<file path="config.mk">
export PLATFORM = ihp-sg13g2
export DESIGN_NAME = rvx_stream_bus_initiator
export DESIGN_NICKNAME = d
export VERILOG_FILES = /design/src/rtl/rvx_stream_bus_initiator_pkg.sv /design/src/rtl/rvx_stream_bus_initiator.sv
export SDC_FILE = /design/constraint.sdc
export NUM_CORES = 1
export LEC_CHECK = 0
export ABC_AREA = 1
export BUFFER_PORTS_ARGS = -buffer_cell sg13g2_buf_2
export CAP_MARGIN = 20
export CORE_UTILIZATION = 35
export DETAILED_ROUTE_END_ITERATION = 8
export PLACE_DENSITY = 0.68
export SLEW_MARGIN = 5
export SYNTH_ARGS = -nofsm -noshare
export SYNTH_HDL_FRONTEND = slang
export SYNTH_SLANG_ARGS = --single-unit
</file>
<file path="constraint.sdc">
create_clock -name clock -period 1.2 [get_ports clock]
set_input_delay 0 -clock clock [delete_from_list [all_inputs] [get_ports clock]]
set_output_delay 0 -clock clock [all_outputs]
set_load 0.01 [all_outputs]
</file>
<file path="src/rtl/rvx_stream_bus_initiator_pkg.sv">
// Shared types and codes for the byte-stream to RVX register-bus initiator.
// Covers FSM state encoding, command/status codes and opcode validation.
package rvx_stream_bus_initiator_pkg;

  typedef enum logic [2:0] {
    ST_IDLE   = 3'd0,
    ST_ADDR   = 3'd1,
    ST_DATA   = 3'd2,
    ST_REQ    = 3'd3,
    ST_WAIT   = 3'd4,
    ST_STATUS = 3'd5,
    ST_RDATA  = 3'd6
  } sbi_state_e;

  localparam logic [3:0] SBI_CMD_READ  = 4'h1;
  localparam logic [3:0] SBI_CMD_WRITE = 4'h2;

  localparam logic [7:0] SBI_STATUS_OK         = 8'h00;
  localparam logic [7:0] SBI_STATUS_TIMEOUT    = 8'h01;
  localparam logic [7:0] SBI_STATUS_BAD_OPCODE = 8'h02;

  // A write with no byte enabled would be a silent no-op, so it is rejected.
  function automatic logic opcode_is_valid(input logic [7:0] opcode);
    logic ok;
    case (opcode[7:4])
      SBI_CMD_READ:  ok = 1'b1;
      SBI_CMD_WRITE: ok = (opcode[3:0] != 4'h0);
      default:       ok = 1'b0;
    endcase
    return ok;
  endfunction

endpackage

</file>
<file path="src/rtl/rvx_stream_bus_initiator.sv">
// Turns opcode/address/data byte frames into single RVX bus transactions and
// streams back a status byte plus read data. One transaction in flight at a time.
module rvx_stream_bus_initiator
  import rvx_stream_bus_initiator_pkg::*;
#(
  parameter int unsigned TIMEOUT_CYCLES = 255
) (
  input  logic        clock,
  input  logic        reset_n,
  input  logic [7:0]  rx_data,
  input  logic        rx_valid,
  output logic        rx_ready,
  output logic [7:0]  tx_data,
  output logic        tx_valid,
  input  logic        tx_ready,
  output logic [31:0] rw_address,
  input  logic [31:0] read_data,
  output logic        read_request,
  input  logic        read_response,
  output logic [31:0] write_data,
  output logic [3:0]  write_strobe,
  output logic        write_request,
  input  logic        write_response
);

  localparam logic [15:0] TIMER_LAST = 16'(TIMEOUT_CYCLES - 32'd1);

  sbi_state_e  state_r;
  sbi_state_e  state_next_s;
  logic [1:0]  byte_cnt_r;
  logic [15:0] timer_r;
  logic        is_write_r;
  logic [31:0] addr_r;
  logic [31:0] wdata_r;
  logic [31:0] rdata_r;
  logic [3:0]  strobe_r;
  logic [7:0]  tx_data_r;
  logic        rx_fire_s;
  logic        tx_fire_s;
  logic        resp_hit_s;
  logic        timeout_s;

  // Handshake qualifiers; only the response matching the active command counts.
  always_comb begin
    rx_fire_s = rx_valid & rx_ready;
    tx_fire_s = tx_valid & tx_ready;
    if (is_write_r) begin
      resp_hit_s = write_response;
    end else begin
      resp_hit_s = read_response;
    end
    timeout_s = (timer_r == TIMER_LAST);
  end

  // State register.
  always_ff @(posedge clock) begin
    if (!reset_n) begin
      state_r <= ST_IDLE;
    end else begin
      state_r <= state_next_s;
    end
  end

  // Next-state logic.
  always_comb begin
    state_next_s = state_r;
    case (state_r)
      ST_IDLE: begin
        if (rx_fire_s) begin
          if (opcode_is_valid(rx_data)) begin
            state_next_s = ST_ADDR;
          end else begin
            state_next_s = ST_STATUS;
          end
        end else begin
          state_next_s = ST_IDLE;
        end
      end
      ST_ADDR: begin
        if (rx_fire_s && (byte_cnt_r == 2'd3)) begin
          if (is_write_r) begin
            state_next_s = ST_DATA;
          end else begin
            state_next_s = ST_REQ;
          end
        end else begin
          state_next_s = ST_ADDR;
        end
      end
      ST_DATA: begin
        if (rx_fire_s && (byte_cnt_r == 2'd3)) begin
          state_next_s = ST_REQ;
        end else begin
          state_next_s = ST_DATA;
        end
      end
      ST_REQ: state_next_s = ST_WAIT;
      ST_WAIT: begin
        if (resp_hit_s || timeout_s) begin
          state_next_s = ST_STATUS;
        end else begin
          state_next_s = ST_WAIT;
        end
      end
      ST_STATUS: begin
        if (tx_fire_s) begin
          if (!is_write_r && (tx_data_r == SBI_STATUS_OK)) begin
            state_next_s = ST_RDATA;
          end else begin
            state_next_s = ST_IDLE;
          end
        end else begin
          state_next_s = ST_STATUS;
        end
      end
      ST_RDATA: begin
        if (tx_fire_s && (byte_cnt_r == 2'd3)) begin
          state_next_s = ST_IDLE;
        end else begin
          state_next_s = ST_RDATA;
        end
      end
      default: state_next_s = ST_IDLE;
    endcase
  end

  // Output decode; gating with reset_n keeps the bus quiet during reset.
  always_comb begin
    rx_ready      = 1'b0;
    tx_valid      = 1'b0;
    read_request  = 1'b0;
    write_request = 1'b0;
    case (state_r)
      ST_IDLE, ST_ADDR, ST_DATA: rx_ready = reset_n;
      ST_REQ: begin
        read_request  = reset_n & ~is_write_r;
        write_request = reset_n & is_write_r;
      end
      ST_STATUS, ST_RDATA: tx_valid = reset_n;
      default: rx_ready = 1'b0;
    endcase
  end

  // Frame capture, timeout counter and response byte sequencing.
  always_ff @(posedge clock) begin
    if (!reset_n) begin
      byte_cnt_r <= 2'd0;
      timer_r    <= 16'd0;
      is_write_r <= 1'b0;
      addr_r     <= 32'd0;
      wdata_r    <= 32'd0;
      rdata_r    <= 32'd0;
      strobe_r   <= 4'h0;
      tx_data_r  <= 8'h00;
    end else begin
      case (state_r)
        ST_IDLE: begin
          if (rx_fire_s) begin
            byte_cnt_r <= 2'd0;
            if (opcode_is_valid(rx_data)) begin
              is_write_r <= (rx_data[7:4] == SBI_CMD_WRITE);
              if (rx_data[7:4] == SBI_CMD_WRITE) begin
                strobe_r <= rx_data[3:0];
              end else begin
                strobe_r <= 4'h0;
              end
            end else begin
              tx_data_r <= SBI_STATUS_BAD_OPCODE;
            end
          end
        end
        ST_ADDR: begin
          if (rx_fire_s) begin
            addr_r     <= {rx_data, addr_r[31:8]};
            byte_cnt_r <= byte_cnt_r + 2'd1;
          end
        end
        ST_DATA: begin
          if (rx_fire_s) begin
            wdata_r    <= {rx_data, wdata_r[31:8]};
            byte_cnt_r <= byte_cnt_r + 2'd1;
          end
        end
        ST_REQ: timer_r <= 16'd0;
        ST_WAIT: begin
          timer_r <= timer_r + 16'd1;
          if (resp_hit_s) begin
            tx_data_r <= SBI_STATUS_OK;
            if (!is_write_r) begin
              rdata_r <= read_data;
            end
          end else if (timeout_s) begin
            tx_data_r <= SBI_STATUS_TIMEOUT;
          end
        end
        ST_STATUS, ST_RDATA: begin
          if (tx_fire_s) begin
            tx_data_r  <= rdata_r[7:0];
            rdata_r    <= {8'h00, rdata_r[31:8]};
            byte_cnt_r <= (state_r == ST_STATUS) ? 2'd0 : byte_cnt_r + 2'd1;
          end
        end
        default: byte_cnt_r <= 2'd0;
      endcase
    end
  end

  assign tx_data      = tx_data_r;
  assign rw_address   = addr_r;
  assign write_data   = wdata_r;
  assign write_strobe = strobe_r;

endmodule

</file>
Yosys cells after proc, flatten, opt, wreduce, memory -nomap -nowiden
Cells that the tools add are included.
- bits in registers: 130
- input bits: 46
- output and inout port bits: 80
- logic and storage cells: 91
- $add $sub $neg: 2
- equal/unequal tests: 17
- multiplexer cells: 36
- bitwise gates (word level): 6
- reduce and logical (&&, ||, !) cells: 21
- operator list (kind ; count):
    $mux W32 ; 3
    $pmux W32 S2 ; 1
    $mux W8 ; 5
    $pmux W16 S2 ; 1
    $pmux W8 S3 ; 1
    $pmux W3 S7 ; 1
    $mux W3 ; 6
    $add A16 B1 Y16 const B ; 1
    $eq A16 B8 Y1 const B ; 1
    $mux W1 ; 11
    $ne A2 B2 Y1 const B ; 5
    $eq A3 B3 Y1 const B ; 3
    $logic_not A8 Y1 ; 1
    $mux W2 ; 4
    $pmux W2 S4 ; 1
    $reduce_and A4 Y1 ; 2
    $eq A3 B2 Y1 const B ; 2
    $reduce_or A2 Y1 ; 3
    $reduce_and A5 Y1 ; 1
    $and A1 B1 Y1 ; 4
    $eq A4 B1 Y1 const B ; 1
    $eq A4 B2 Y1 const B ; 1
    $mux W4 ; 1
    $reduce_and A2 Y1 ; 2
    16 further kinds ; 20

Depth between registers and ports, before layout
Gate-level depths: netlist of run 1.
- word-level depth: 10
- gate-level depth with buffers: 12
- gate-level depth less buffers: 11

Least setup slack after synthesis of run 1
OpenSTA, ideal clock, no wires.
- path type: register to register
- start point: register state_r[2]
- end point: register tx_data_r[2] (netlist: tx_data[2])
- setup time: 0.123 ns
- arrival time: 1.001 ns
- required time: 1.077 ns
- path slack: 0.076 ns
- cell stages (with the launch flop): 13
- clock period less this slack: 1.124 ns
- cells stage by stage: dfrbpq_1 -> buf_8 -> nand2_1 -> nor2_2 -> buf_8 -> nand2_2 -> nor2b_2 -> o21ai_1 -> nor2_2 -> nand2_2 -> inv_2 -> nor2_1 -> a21oi_1
- cells in the longest elaborated chain, start to end: 6
- elaborated cells between the ends (all ways): 19
- those cells by class: 9 x eq/ne; 3 x mux; 2 x bitwise; 5 x reduce/logical
- ends and longest elaborated chain (element ; line ; source):
    start: declaration ; rvx_stream_bus_initiator.sv:28 ; sbi_state_e state_r;
    start signal: assignment ; rvx_stream_bus_initiator.sv:60 ; state_r <= state_next_s;
    $eq A3 B1 Y1, or another cell as far along ; rvx_stream_bus_initiator.sv:133 ; case (state_r)
    $reduce_or A3 Y1 / $reduce_or A2 Y1 (equally long branches) ; rvx_stream_bus_initiator.sv:133, rvx_stream_bus_initiator.sv:156 ;
    $mux W1 ; rvx_stream_bus_initiator.sv:133 ;
    $and A1 B1 Y1, on equally long branches ; rvx_stream_bus_initiator.sv:45, rvx_stream_bus_initiator.sv:46 ;
    $ne A2 B2 Y1 (no line) ; - ;
    $reduce_and A5 Y1 (no line) ; - ;
    end signal: assignment ; rvx_stream_bus_initiator.sv:198 ; tx_data_r <= rdata_r[7:0];
    end: declaration ; rvx_stream_bus_initiator.sv:37 ; logic [7:0] tx_data_r;
Several ways; a longest one is shown, not always the timed one.
A chain may end at the register's enable or synchronous reset.

Worst setup path after layout of run 1
- start point: register state_r[0]
- end point: register byte_cnt_r[1]
- cells in the longest elaborated chain, start to end: 6
- elaborated cells between the ends (all ways): 23
- those cells by class: 9 x eq/ne; 5 x mux; 3 x bitwise; 6 x reduce/logical
- ends and longest elaborated chain (element ; line ; source):
    $eq A3 B1 Y1, or another cell as far along ; rvx_stream_bus_initiator.sv:133, rvx_stream_bus_initiator.sv:156 ;
    $reduce_or A3 Y1 / $reduce_or A2 Y1 (equally long branches) ; rvx_stream_bus_initiator.sv:133, rvx_stream_bus_initiator.sv:156 ;
    $mux W1 ; rvx_stream_bus_initiator.sv:133 ;
    $and A1 B1 Y1, on equally long branches ; rvx_stream_bus_initiator.sv:45, rvx_stream_bus_initiator.sv:46 ;
    $ne A2 B2 Y1 (no line) / $ne A2 B1 Y1 (equally long branches) ; - ;
    $reduce_and A4 Y1 (no line) ; - ;
    end signal: assignment ; rvx_stream_bus_initiator.sv:175 ; byte_cnt_r <= byte_cnt_r + 2'd1;
    end signal: assignment ; rvx_stream_bus_initiator.sv:181 ; byte_cnt_r <= byte_cnt_r + 2'd1;
    end signal: assignment ; rvx_stream_bus_initiator.sv:200 ; byte_cnt_r <= (state_r == ST_STATUS) ? 2'd0 : byte_cnt_r + 2'd1;
    end: declaration ; rvx_stream_bus_initiator.sv:30 ; logic [1:0] byte_cnt_r;
Several ways; a longest one is shown, not always the timed one. The select of a mux whose other input is x is not followed.

==> PnR_summary.wiki, run 1 <==
{| class="wikitable"
! Metric !! Value
|-
| Setup Total Neg Slack || 0 ps
|-
| Leading cell types in the layout, fill and taps excluded || sg13g2_a21oi_1, sg13g2_buf_2, sg13g2_tiehi
|-
| Dpl cells || around 1000
|-
| Std cell rows || 47
|-
| Worst max-slew margin expressed relative to the limit || 0.918
|-
| Die span in y || approximately 210 µm
|-
| Overflow left after global routing || 0
|-
| Clk buf depth || 3
|-
| Sum of routed wire length over all layers || between 20000 and 25000 µm
|-
| Post-synthesis instance total || between 700 and 800
|-
| Count of H-tree levels built during CTS || 5
|-
| Type of the setup path with the least slack || flop to flop
|-
| Worst Tran Pin Value || between 200 and 250 ps
|-
| Number of diodes added for antenna fixing || 0
|-
| # Max-Cap Violations || 0
|-
| Final setup violating endpoints || 0
|-
| Remaining routing DRC violations || 0
|-
| Via Count || just under 6000
|-
| Count of different cell masters after synthesis || 28
|-
| Critical path endpoint category || flop
|-
| HPWL after detailed placement || between 15000 and 20000 µm
|-
| Die span in x || between 200 and 250 µm
|-
| Input/output buffers || 125
|-
| Status || complete, but fails checks
|-
| Per-cell routed wire length || between 20 and 25 µm
|-
| Area growth from synthesis to layout || 47.3%
|-
| Cell area after technology mapping || 11300 µm²
|-
| Power density over the cells || roughly 770 nW/µm²
|-
| RSZ-0062 raised after global routing || true
|-
| Router iterations before antenna repair || 5
|-
| Required time at the worst-slack endpoint || approximately 1500 ps
|-
| Post-Place Cell Area || 13900 µm²
|-
| Antenna violations before repair || 0
|-
| Final Util || 0.521
|-
| Crit path max fanout || 4
|-
| Average size of a mapped cell || 16.0 µm²
|-
| Fraction of synthesized cell area taken by the top area cell type || 0.566
|-
| Slack of the worst reg-to-reg path || 8 ps
|-
| Per-cell via count in the routed design || approximately 5.2
|-
| Final count of pins violating max slew || 0
|-
| # clock sinks || 130
|-
| I/O pins || ~130
|-
| Failing checks || max-fanout violations
|-
| Cell type with the largest total area after synthesis || sg13g2_dfrbpq_1
|-
| Starting density of the core || 0.354
|-
| Min-Delay Startpoint || reset_n
|-
| Die outline area || approximately 46000 µm²
|-
| Clock insertion delay at the later pin of the skew report || ~370 ps
|-
| Finished Layout Cells || 1142
|-
| Leakage power of the design || 1070 nW
|-
| Number of buffers created by CTS || just under 50
|-
| Highest attainable clock frequency || 0.839 GHz
|-
| Largest cells by area after synthesis || sg13g2_dfrbpq_1, sg13g2_a21oi_1, sg13g2_o21ai_1
|-
| Gpl congestion || ~0.53
|-
| Synth Warn # || 1
|-
| Fin nets || about 1200
|-
| Period utilisation layout || 0.993
|-
| Leading cell type in the layout, fill and taps excluded || sg13g2_a21oi_1
|-
| Maximum VDD drop || ~0.015 V
|-
| Clock transition time at the flip-flop clock pins of the worst setup and hold paths || 20 ps
|-
| Core outline area || ~32000 µm²
|-
| WHS Path Cells || 4
|-
| Tapcells || 0
|-
| Worst min-delay path class || primary input to flop
|-
| Pin count of the biggest net entering global routing || 17
|-
| Clock root buffer || sg13g2_buf_8
|-
| End of the worst hold path || state_r[2]
|-
| Global-route wire length before repair || about 38000 µm
|-
| Clock period minus final worst setup slack || ~1200 ps
|-
| Critical Path Source Type || flop
|-
| Sequential cell area fraction in the yosys report || 0.566
|-
| Number of global-route vias before repair || ~6000
|-
| Final design instance area without fill || around 17000 µm²
|-
| Final count of hold timing violations || 0
|-
| Global-route usage over all layers || 0.0721
|-
| Pins over their fanout limit || 1
|-
| Skew final || 4.47 ps
|-
| Number of cell instances on the worst register-to-register path || 12
|-
| Fraction of layout cells with a size suffix above 1 || 0.239
|-
| Worst flop-to-flop path endpoint || byte_cnt_r[1]
|-
| Minimum setup slack in the final design || approximately 8.1 ps
|-
| Placement Setup Slack || -189 ps
|-
| Synthesized flop and latch total || 130
|-
| Clock tree from TritonCTS || done
|-
| Endpoint arrival time on the critical path || about 1500 ps
|-
| Final antenna-violating net count || 0
|-
| First-iteration detailed-routing DRC count || 228
|-
| Worst r2r src || state_r[0]
|}
layer usage:
| metal | GRT usage | vias up | part of all wire | wire length (µm) |
|---|---|---|---|---|
| Metal2 | 0.177 | 2600 | 0.53 | 13200 |
| Metal5 | 0 | - | 0 | 0 |
| Metal1 | - | 3219 | - | - |
| Metal3 | 0.117 | 111 | 0.44 | 11100 |
| Metal4 | 0 | 0 | 0.023 | 575 |
area by class of cell:
cell class	count	area, µm²
Sequential cell	130	6380
Inverter	86	490
Fill cell	1791	15200
Tie cell	130	943
Timing Repair Buffer	304	3180
Clock inverter	2	10.9
Clock buffer	49	1500
Multi-Input combinational cell	441	4070
repair_timing:
action                                  in CTS  in global routing
hold endpoints to repair                    53                  0
pin swaps                                    2                 23
hold buffers                                42                  0
endpoints found under the setup margin      54                 83
setup buffers                                2                 20
resized for setup                           16                 49
through the flow:
stage	hold WS [ps]	power, mW
after floorplan	110	6.69
after global placement	188	6.99
after detailed placement	192	7.00
after CTS	56.8	12.7
after global routing	109	13.1
final	85.7	12.7
critical path, cell delays in order, from the launching register on:
cell,delay [ps]
sg13g2_dfrbpq_2,190
sg13g2_nand2_2,60
sg13g2_nand2_2,60
sg13g2_nor2_2,80
sg13g2_nand2_2,60
sg13g2_nor2b_2,70
sg13g2_buf_1,90
sg13g2_o21ai_1,90
sg13g2_buf_1,90
sg13g2_nor3_2,130
sg13g2_nand2_1,80
sg13g2_nand2_1,50
sg13g2_nor2_1,40
state kept, by name (all words and copies together), names as in the netlist:
name	cells
byte_cnt_r	2
is_write_r	1
rdata_r	32
rw_address	32
state_r	3
timer_r	16
tx_data	8
write_data	32
write_strobe	4
Yosys cell counts, drive strengths merged:
cell type,n
a21oi,153
dfrbpq,130
o21ai,110
inv,86
nand2,55
buf,46
nor2,46
nor2b,33
a22oi,11
nand3,10
nor3,9
nand4,4
a221oi,3
nand2b,2
nor4,2
a21o,1
and3,1
or3,1
tiehi,1
worst max path at each step:
stage,startpoint,to,slack [ps],depth (start not counted)
floorplan,state_r[2],tx_data[2],80,12
global placement,state_r[1],rdata_r[23],-40,11
detailed placement,state_r[1],rdata_r[29],-190,12
CTS,state_r[1],rdata_r[29],8,12
global route,timer_r[7],timer_r[15],-110,8
finish,state_r[0],byte_cnt_r[1],8,12
report_power, final:
| group | switching (mW) | internal [mW] |
|---|---|---|
| Clock | 1.64 | 3.95 |
| Sequential | 0.0871 | 6.13 |
| Combinational | 0.495 | 0.425 |
| Total | 2.22 | 10.5 |
kinds of logic after synthesis:
family	synth area share
flops	0.566
buf+inv	0.0835
other cells	0.000645
compound gates	0.228
simple gates	0.123
(Power assumes the default switching activity.)
==> inputs of run 2 (changes only) <==
PLACE_DENSITY = unset   (was 0.68)
==> run 2 against run 1 <==
- the flow finishes with violations (max-fanout violations, negative setup slack)
- core utilization rose by 1.8 points
- wire length rose by 0.95%
- clock power barely moved
- clock-buffer cell count did not move
==> PnR_summary.wiki, run 2 (synthesis results as in run 1) <==
{| class="wikitable"
! Metric !! Value
|-
| Type of the setup path with the least slack || flop to flop (unchanged)
|-
| Final setup violating endpoints || 43 (was 0)
|-
| I/O pins || 126 (unchanged)
|-
| Min-Delay Startpoint || rx_valid (was reset_n)
|-
| Clock root buffer || sg13g2_buf_8 (unchanged)
|-
| Std cell rows || 47 (unchanged)
|-
| Crit path max fanout || 8 (was 4)
|-
| Number of diodes added for antenna fixing || 0 (unchanged)
|-
| Pins over their fanout limit || 1 (unchanged)
|-
| Final antenna-violating net count || 0 (unchanged)
|-
| Number of buffers created by CTS || 49 (unchanged)
|-
| Sum of routed wire length over all layers || 25100 µm (was 24900 µm)
|-
| Metal4 routed WL || 628 µm (was 575 µm)
|-
| Area growth from synthesis to layout || 52.4% (was 47.3%)
|-
| HPWL after detailed placement || 18000 µm (was 17900 µm)
|-
| Worst flop-to-flop path endpoint || rdata_r[19] (was byte_cnt_r[1])
|-
| Overflow left after global routing || 0 (unchanged)
|-
| Gpl congestion || 0.530 (was 0.533)
|-
| Clock insertion delay at the later pin of the skew report || 370 ps (about the same)
|-
| Number of cell instances on the worst register-to-register path || 13 (was 12)
|-
| Required time at the worst-slack endpoint || 1440 ps (was 1450 ps)
|-
| Metal2 wire length || 13300 µm (was 13200 µm)
|-
| Uppermost signal routing layer after detailed routing || Metal4 (unchanged)
|-
| Per-cell via count in the routed design || 5.19 (about the same)
|-
| Worst Tran Pin Value || 247 ps (was 207 ps)
|-
| Routed length on Metal3 || 11200 µm (was 11100 µm)
|-
| Die outline area || 45900 µm² (unchanged)
|-
| First-iteration detailed-routing DRC count || 237 (was 228)
|-
| Failing checks || max-fanout violations, negative setup slack (was max-fanout violations)
|-
| Power density over the cells || 746 nW/µm² (was 768 nW/µm²)
|-
| Clock period minus final worst setup slack || 1240 ps (was 1190 ps)
|-
| Period utilisation layout || 1.03 (was 0.993)
|-
| Count of H-tree levels built during CTS || 5 (unchanged)
|-
| Pin count of the biggest net entering global routing || 17 (unchanged)
|-
| Maximum VDD drop || 0.0122 V (was 0.0152 V)
|-
| Tapcells || 0 (unchanged)
|-
| Worst min-delay path class || primary input to flop (unchanged)
|-
| Fraction of layout cells with a size suffix above 1 || 0.269 (was 0.239)
|-
| Status || complete, but fails checks (unchanged)
|-
| Critical Path Source Type || flop (unchanged)
|-
| Minimum setup slack in the final design || -40.0 ps (was 8.10 ps)
|-
| Critical path endpoint category || flop (unchanged)
|-
| Remaining routing DRC violations || 0 (unchanged)
|-
| Clk buf depth || 3 (unchanged)
|-
| End of the worst hold path || state_r[1] (was state_r[2])
|-
| Placement Setup Slack || -50.5 ps (was -189 ps)
|-
| Worst r2r src || state_r[1] (was state_r[0])
|-
| Final count of pins violating max slew || 0 (unchanged)
|-
| Antenna violations before repair || 0 (unchanged)
|-
| Clock transition time at the flip-flop clock pins of the worst setup and hold paths || 20 ps (about the same)
|-
| Number of global-route vias before repair || 6171 (was 6002)
|-
| Leading cell types in the layout, fill and taps excluded || sg13g2_buf_2, sg13g2_a21oi_1, sg13g2_tiehi (was sg13g2_a21oi_1, sg13g2_buf_2, sg13g2_tiehi)
|-
| Endpoint arrival time on the critical path || 1480 ps (was 1450 ps)
|-
| WHS Path Cells || 5 (was 4)
|-
| Die span in x || 214 µm (unchanged)
|-
| Final count of hold timing violations || 0 (unchanged)
|-
| Skew final || 9.55 ps (was 4.47 ps)
|-
| Starting density of the core || 0.354 (unchanged)
|-
| Final Util || 0.539 (was 0.521)
|-
| RSZ-0062 raised after global routing || true (unchanged)
|-
| # Max-Cap Violations || 0 (unchanged)
|-
| Input/output buffers || 125 (unchanged)
|-
| Clock tree from TritonCTS || done (unchanged)
|-
| Per-cell routed wire length || 21.8 µm (about the same)
|-
| Leading cell type in the layout, fill and taps excluded || sg13g2_buf_2 (was sg13g2_a21oi_1)
|-
| # clock sinks || 130 (unchanged)
|-
| Slack of the worst reg-to-reg path || -40 ps (was 8 ps)
|-
| Router iterations before antenna repair || 5 (unchanged)
|-
| Highest attainable clock frequency || 0.806 GHz (was 0.839 GHz)
|-
| Fin nets || 1196 (was 1188)
|-
| Die span in y || 214 µm (unchanged)
|-
| Global-route wire length before repair || 38900 µm (was 38200 µm)
|-
| Worst max-slew margin expressed relative to the limit || 0.901 (was 0.918)
|-
| Core outline area || 31800 µm² (unchanged)
|-
| Leakage power of the design || 1060 nW (was 1070 nW)
|-
| Global-route usage over all layers || 0.0724 (was 0.0721)
|-
| Via Count || 5964 (was 5930)
|}
[run 2: cell count changes in the layout (fill, tap and decap cells not counted), sizes merged]
cell,delta
buf,+9
dlygate4sd3,-1
[run 2: worst max path at each step]
stage	startpoint	to	slack, ps	depth (start not counted)
after floorplan	state_r[2]	tx_data[2]	80	12
after global placement	state_r[1]	rdata_r[4]	-20	12
after detailed placement	state_r[1]	rdata_r[2]	-50	12
after CTS	state_r[1]	byte_cnt_r[0]	-5	11
after global routing	state_r[1]	tx_data[5]	-150	12
final	state_r[1]	rdata_r[19]	-40	13
[run 2: stage by stage]
stage / total power, mW / hold WS [ps] / std cells / setup TNS, ps / area (µm²)
2_1_floorplan: 6.69 / 110 / 833 / 0 / 12200
3_3_place_gp: 7.01 / 194 / 1029 / -170 / 14000
3_5_place_dp: 7.02 / 194 / 1029 / -1040 / 14000
4_1_cts: 12.7 / 27.8 / 1123 / -11.7 / 16300
5_1_grt: 13.2 / 84.0 / 1150 / -8060 / 17100
6_report: 12.8 / 74.5 / 1150 / -599 / 17100
[run 2: final cells by class]
cell class	count	area, µm²
clock buffers	49	1500
clock inverters	2	10.9
fillers	1730	14700
inverters	86	504
multi-input cells	441	4100
flip-flops and latches	130	6380
tie cells	130	943
repair buffers	312	3710
[run 2: routing by layer]
metal,GRT usage,up-vias
Metal1,-,3235
Metal2,0.177,2621
Metal3,0.118,108
Metal4,0,0
Metal5,0,-
[run 2: power breakdown]
group / switching [mW] / internal [mW]
Clock: 1.61 / 3.95
Combinational: 0.510 / 0.497
Sequential: 0.0875 / 6.13
[run 2: worst max-delay path, cell delays in order, from the launching register on]
cell	delay, ps
sg13g2_dfrbpq_2	180
sg13g2_buf_2	80
sg13g2_nand2_2	40
sg13g2_nand2_2	50
sg13g2_nor2_2	80
sg13g2_nand2_2	70
sg13g2_nor2b_2	80
sg13g2_buf_2	100
sg13g2_inv_4	30
sg13g2_nand2_2	60
sg13g2_buf_8	100
sg13g2_buf_16	70
sg13g2_buf_1	90
sg13g2_a21oi_1	80
[run 2: timing repair]
item,CTS,global route
setup endpoints to repair,68,116
gates resized for setup,19,98
hold buffers,41,0
endpoints found under the hold margin,52,0
pin swaps,2,27
setup buffers,2,30
==> inputs of run 3 (changes only) <==
ABC_AREA = unset   (was 1)
==> run 3 against run 2 <==
- the run ends with max-fanout violations unresolved
- global-route usage decreased by 0.13 points
- clock skew increased by 4.1 ps
- cell count decreased by 0.87%
- worst setup slack improved by 79 ps
- largest cell class unchanged
==> PnR_summary.wiki, run 3 <==
{| class="wikitable"
! Metric !! Value
|-
| Cell type with the largest total area after synthesis || sg13g2_dfrbpq_1 (unchanged)
|-
| Slack of the worst reg-to-reg path || 40 ps (was -40 ps)
|-
| Global-route wire length before repair || 40300 µm (was 38900 µm)
|-
| Power density over the cells || 731 nW/µm² (was 746 nW/µm²)
|-
| Fin nets || 1186 (was 1196)
|-
| Number of inserted filler cells in the final layout || 1869 (was 1730)
|-
| Area growth from synthesis to layout || 42.8% (was 52.4%)
|-
| Period utilisation layout || 0.968 (was 1.03)
|-
| Fraction of layout cells with a size suffix above 1 || 0.213 (was 0.269)
|-
| Crit path max fanout || 8 (unchanged)
|-
| Final setup violating endpoints || 0 (was 43)
|-
| Post-synthesis instance total || 734 (was 704)
|-
| Worst Tran Pin Value || 306 ps (was 247 ps)
|-
| Finished Layout Cells || 1140 (was 1150)
|-
| Number of global-route vias before repair || 6184 (was 6171)
|-
| Per-cell routed wire length || 22.6 µm (was 21.8 µm)
|-
| First-iteration detailed-routing DRC count || 236 (was 237)
|-
| Failing checks || max-fanout violations (was max-fanout violations, negative setup slack)
|-
| Largest stage delay, worst path || 200 ps (was 180 ps)
|-
| Overflow left after global routing || 0 (unchanged)
|-
| # clock sinks || 130 (unchanged)
|-
| Pins over their fanout limit || 1 (unchanged)
|-
| Final design instance area without fill || 17000 µm² (was 17100 µm²)
|-
| Synthesized flop and latch total || 130 (unchanged)
|-
| Worst path slowest cell || sg13g2_dfrbpq_2 (unchanged)
|-
| Number of buffers created by CTS || 49 (unchanged)
|-
| HPWL after detailed placement || 19000 µm (was 18000 µm)
|-
| Fraction of synthesized cell area taken by the top area cell type || 0.536 (was 0.566)
|-
| Global-route usage over all layers || 0.0712 (was 0.0724)
|-
| Post-Place Cell Area || 14400 µm² (was 14000 µm²)
|-
| Critical path endpoint category || flop (unchanged)
|-
| Starting density of the core || 0.356 (was 0.354)
|-
| Input/output buffers || 125 (unchanged)
|-
| Placement Setup Slack || 22.8 ps (was -50.5 ps)
|-
| Minimum hold slack || 67.4 ps (was 74.5 ps)
|-
| Clock transition time at the flip-flop clock pins of the worst setup and hold paths || 20 ps (about the same)
|-
| Prevailing post-synth register cell || sg13g2_dfrbpq_1 (unchanged)
|-
| Sequence of cells on the critical path || buf_2, buf_4, nand3_1, and2_1, a22oi_1, mux2_1, nor2_1 (was buf_2, nand2_2, nand2_2, nor2_2, nand2_2, nor2b_2, buf_2, inv_4, nand2_2, buf_8, buf_16, buf_1, a21oi_1)
|-
| Gpl congestion || 0.525 (was 0.530)
|-
| Required time at the worst-slack endpoint || 1440 ps (about the same)
|-
| Remaining routing DRC violations || 0 (unchanged)
|-
| Worst max-slew margin expressed relative to the limit || 0.878 (was 0.901)
|-
| Router iterations before antenna repair || 4 (was 5)
|-
| Die outline area || 48000 µm² (was 45900 µm²)
|-
| Count of H-tree levels built during CTS || 5 (unchanged)
|-
| Minimum setup slack in the final design || 38.6 ps (was -40.0 ps)
|-
| Sum of routed wire length over all layers || 25800 µm (was 25100 µm)
|-
| Average size of a mapped cell || 16.2 µm² (was 16.0 µm²)
|-
| # Max-Cap Violations || 0 (unchanged)
|-
| Leakage power of the design || 1150 nW (was 1060 nW)
|-
| Skew final || 13.6 ps (was 9.55 ps)
|-
| Type of the setup path with the least slack || flop to flop (unchanged)
|-
| Clk buf depth || 3 (unchanged)
|-
| Final antenna-violating net count || 0 (unchanged)
|-
| Most frequently used cell type in the post-synthesis netlist || sg13g2_dfrbpq_1 (was sg13g2_a21oi_1)
|-
| Largest cells by area after synthesis || sg13g2_dfrbpq_1, sg13g2_nand2_1, sg13g2_a21oi_1 (was sg13g2_dfrbpq_1, sg13g2_a21oi_1, sg13g2_o21ai_1)
|-
| Clock period minus final worst setup slack || 1160 ps (was 1240 ps)
|-
| RSZ-0062 raised after global routing || true (unchanged)
|-
| Highest attainable clock frequency || 0.861 GHz (was 0.806 GHz)
|-
| Die span in y || 219 µm (was 214 µm)
|-
| Critical Path Source Type || flop (unchanged)
|-
| Dpl cells || 1032 (was 1029)
|-
| Endpoint arrival time on the critical path || 1400 ps (was 1480 ps)
|-
| Worst min-delay path class || primary input to flop (unchanged)
|-
| Synth Warn # || 1 (unchanged)
|-
| Final Util || 0.509 (was 0.539)
|-
| Status || complete, but fails checks (unchanged)
|-
| Core outline area || 33400 µm² (was 31800 µm²)
|-
| Clock root buffer || sg13g2_buf_8 (unchanged)
|-
| Std cell rows || 48 (was 47)
|-
| Count of different cell masters after synthesis || 29 (was 28)
|-
| Die span in x || 219 µm (was 214 µm)
|-
| Leading cell type in the layout, fill and taps excluded || sg13g2_buf_2 (unchanged)
|-
| I/O pins || 126 (unchanged)
|-
| Metal4 routed WL || 671 µm (was 628 µm)
|-
| Antenna violations before repair || 0 (unchanged)
|-
| Leading post-synthesis cells by instance count || sg13g2_dfrbpq_1, sg13g2_nand2_1, sg13g2_a21oi_1, sg13g2_nor2_1, sg13g2_o21ai_1 (was sg13g2_a21oi_1, sg13g2_dfrbpq_1, sg13g2_o21ai_1, sg13g2_inv_1, sg13g2_nand2_1)
|-
| Final count of pins violating max slew || 0 (unchanged)
|-
| Sequential cell area fraction in the yosys report || 0.536 (was 0.566)
|-
| Tapcells || 0 (unchanged)
|-
| Overall Power || 12.4 mW (was 12.8 mW)
|-
| Per-cell via count in the routed design || 5.36 (was 5.19)
|-
| Via Count || 6105 (was 5964)
|-
| Clock tree from TritonCTS || done (unchanged)
|-
| Maximum VDD drop || 0.0168 V (was 0.0122 V)
|-
| Metal2 wire length || 14100 µm (was 13300 µm)
|-
| Cell area after technology mapping || 11900 µm² (was 11300 µm²)
|-
| Number of diodes added for antenna fixing || 0 (unchanged)
|-
| Leading cell types in the layout, fill and taps excluded || sg13g2_buf_2, sg13g2_tiehi, sg13g2_dfrbpq_1 (was sg13g2_buf_2, sg13g2_a21oi_1, sg13g2_tiehi)
|-
| Clock insertion delay at the later pin of the skew report || 370 ps (about the same)
|-
| Final count of hold timing violations || 0 (unchanged)
|-
| Pin count of the biggest net entering global routing || 17 (unchanged)
|-
| Setup Total Neg Slack || 0 ps (was -599 ps)
|-
| Routed length on Metal3 || 11100 µm (was 11200 µm)
|}
run 3: changes by cell type after synthesis, moves of 17 or more:
cell,before,now
sg13g2_mux2_1,0,37
sg13g2_nor3_1,7,33
sg13g2_and2_1,0,24
sg13g2_inv_1,81,15
sg13g2_o21ai_1,110,59
sg13g2_buf_1,20,37
sg13g2_nor2b_1,32,6
sg13g2_nor2_1,39,78
sg13g2_a21oi_1,153,94
sg13g2_nand2_1,49,124
run 3: final timing paths:
check	start	endpoint	cells past startpoint
min reg2reg	rdata_r[30]	rdata_r[30]	2
min	reset_n	tx_data[6]	4
max reg2reg	state_r[0]	byte_cnt_r[0]	7
max	state_r[0]	byte_cnt_r[0]	7
run 3: area by class of cell:
class / count / area, µm² / area share
inverters: 15 / 81.6 / 0.00481
clock buffers: 49 / 1500 / 0.0887
tie cells: 130 / 943 / 0.0556
repair buffers: 290 / 3120 / 0.184
multi-input cells: 524 / 4930 / 0.290
clock inverters: 2 / 10.9 / 0.000642
flip-flops and latches: 130 / 6380 / 0.376
run 3: repair_timing:
item                                    4_1_cts  5_1_grt
resized for setup                            12       36
pin swaps                                     3       28
hold buffers                                 44        0
endpoints found under the setup margin        4       68
hold endpoints to repair                     55        0
setup buffers                                 2       14
cloned                                        0        0
run 3: critical path, delay by kind of cell, from the launching register on:
family	cells	cell delay, ps
compound gates	1	150
simple gates	3	250
mux	1	200
flops	1	200
buf+inv	2	230
run 3: cell families (layout without fill, tap and decap cells):
family | after synthesis | in the layout | synth area share
other | 1 | 130 | 0.000611
and+or+nand+nor | 322 | 322 | 0.222
buffers and inverters | 79 | 356 | 0.0552
xor gates and xnor gates | 1 | 1 | 0.00122
muxes | 37 | 37 | 0.0565
DFF | 130 | 130 | 0.536
AOI/OAI and AO/OA | 164 | 164 | 0.128
run 3: per-layer routing:
metal | up-vias | global-route usage | share of wire
Metal1 | 3289 | - | -
Metal2 | 2704 | 0.178 | 0.55
Metal3 | 112 | 0.111 | 0.43
Metal4 | 0 | 0.00265 | 0.026
Metal5 | - | 0 | 0
run 3: power breakdown:
part / internal (mW) / total, mW / switching (mW)
clock network: 3.95 / 5.58 / 1.63
logic: 0.379 / 0.788 / 0.408
registers: 6.00 / 6.03 / 0.0330
total: 10.3 / 12.4 / 2.07
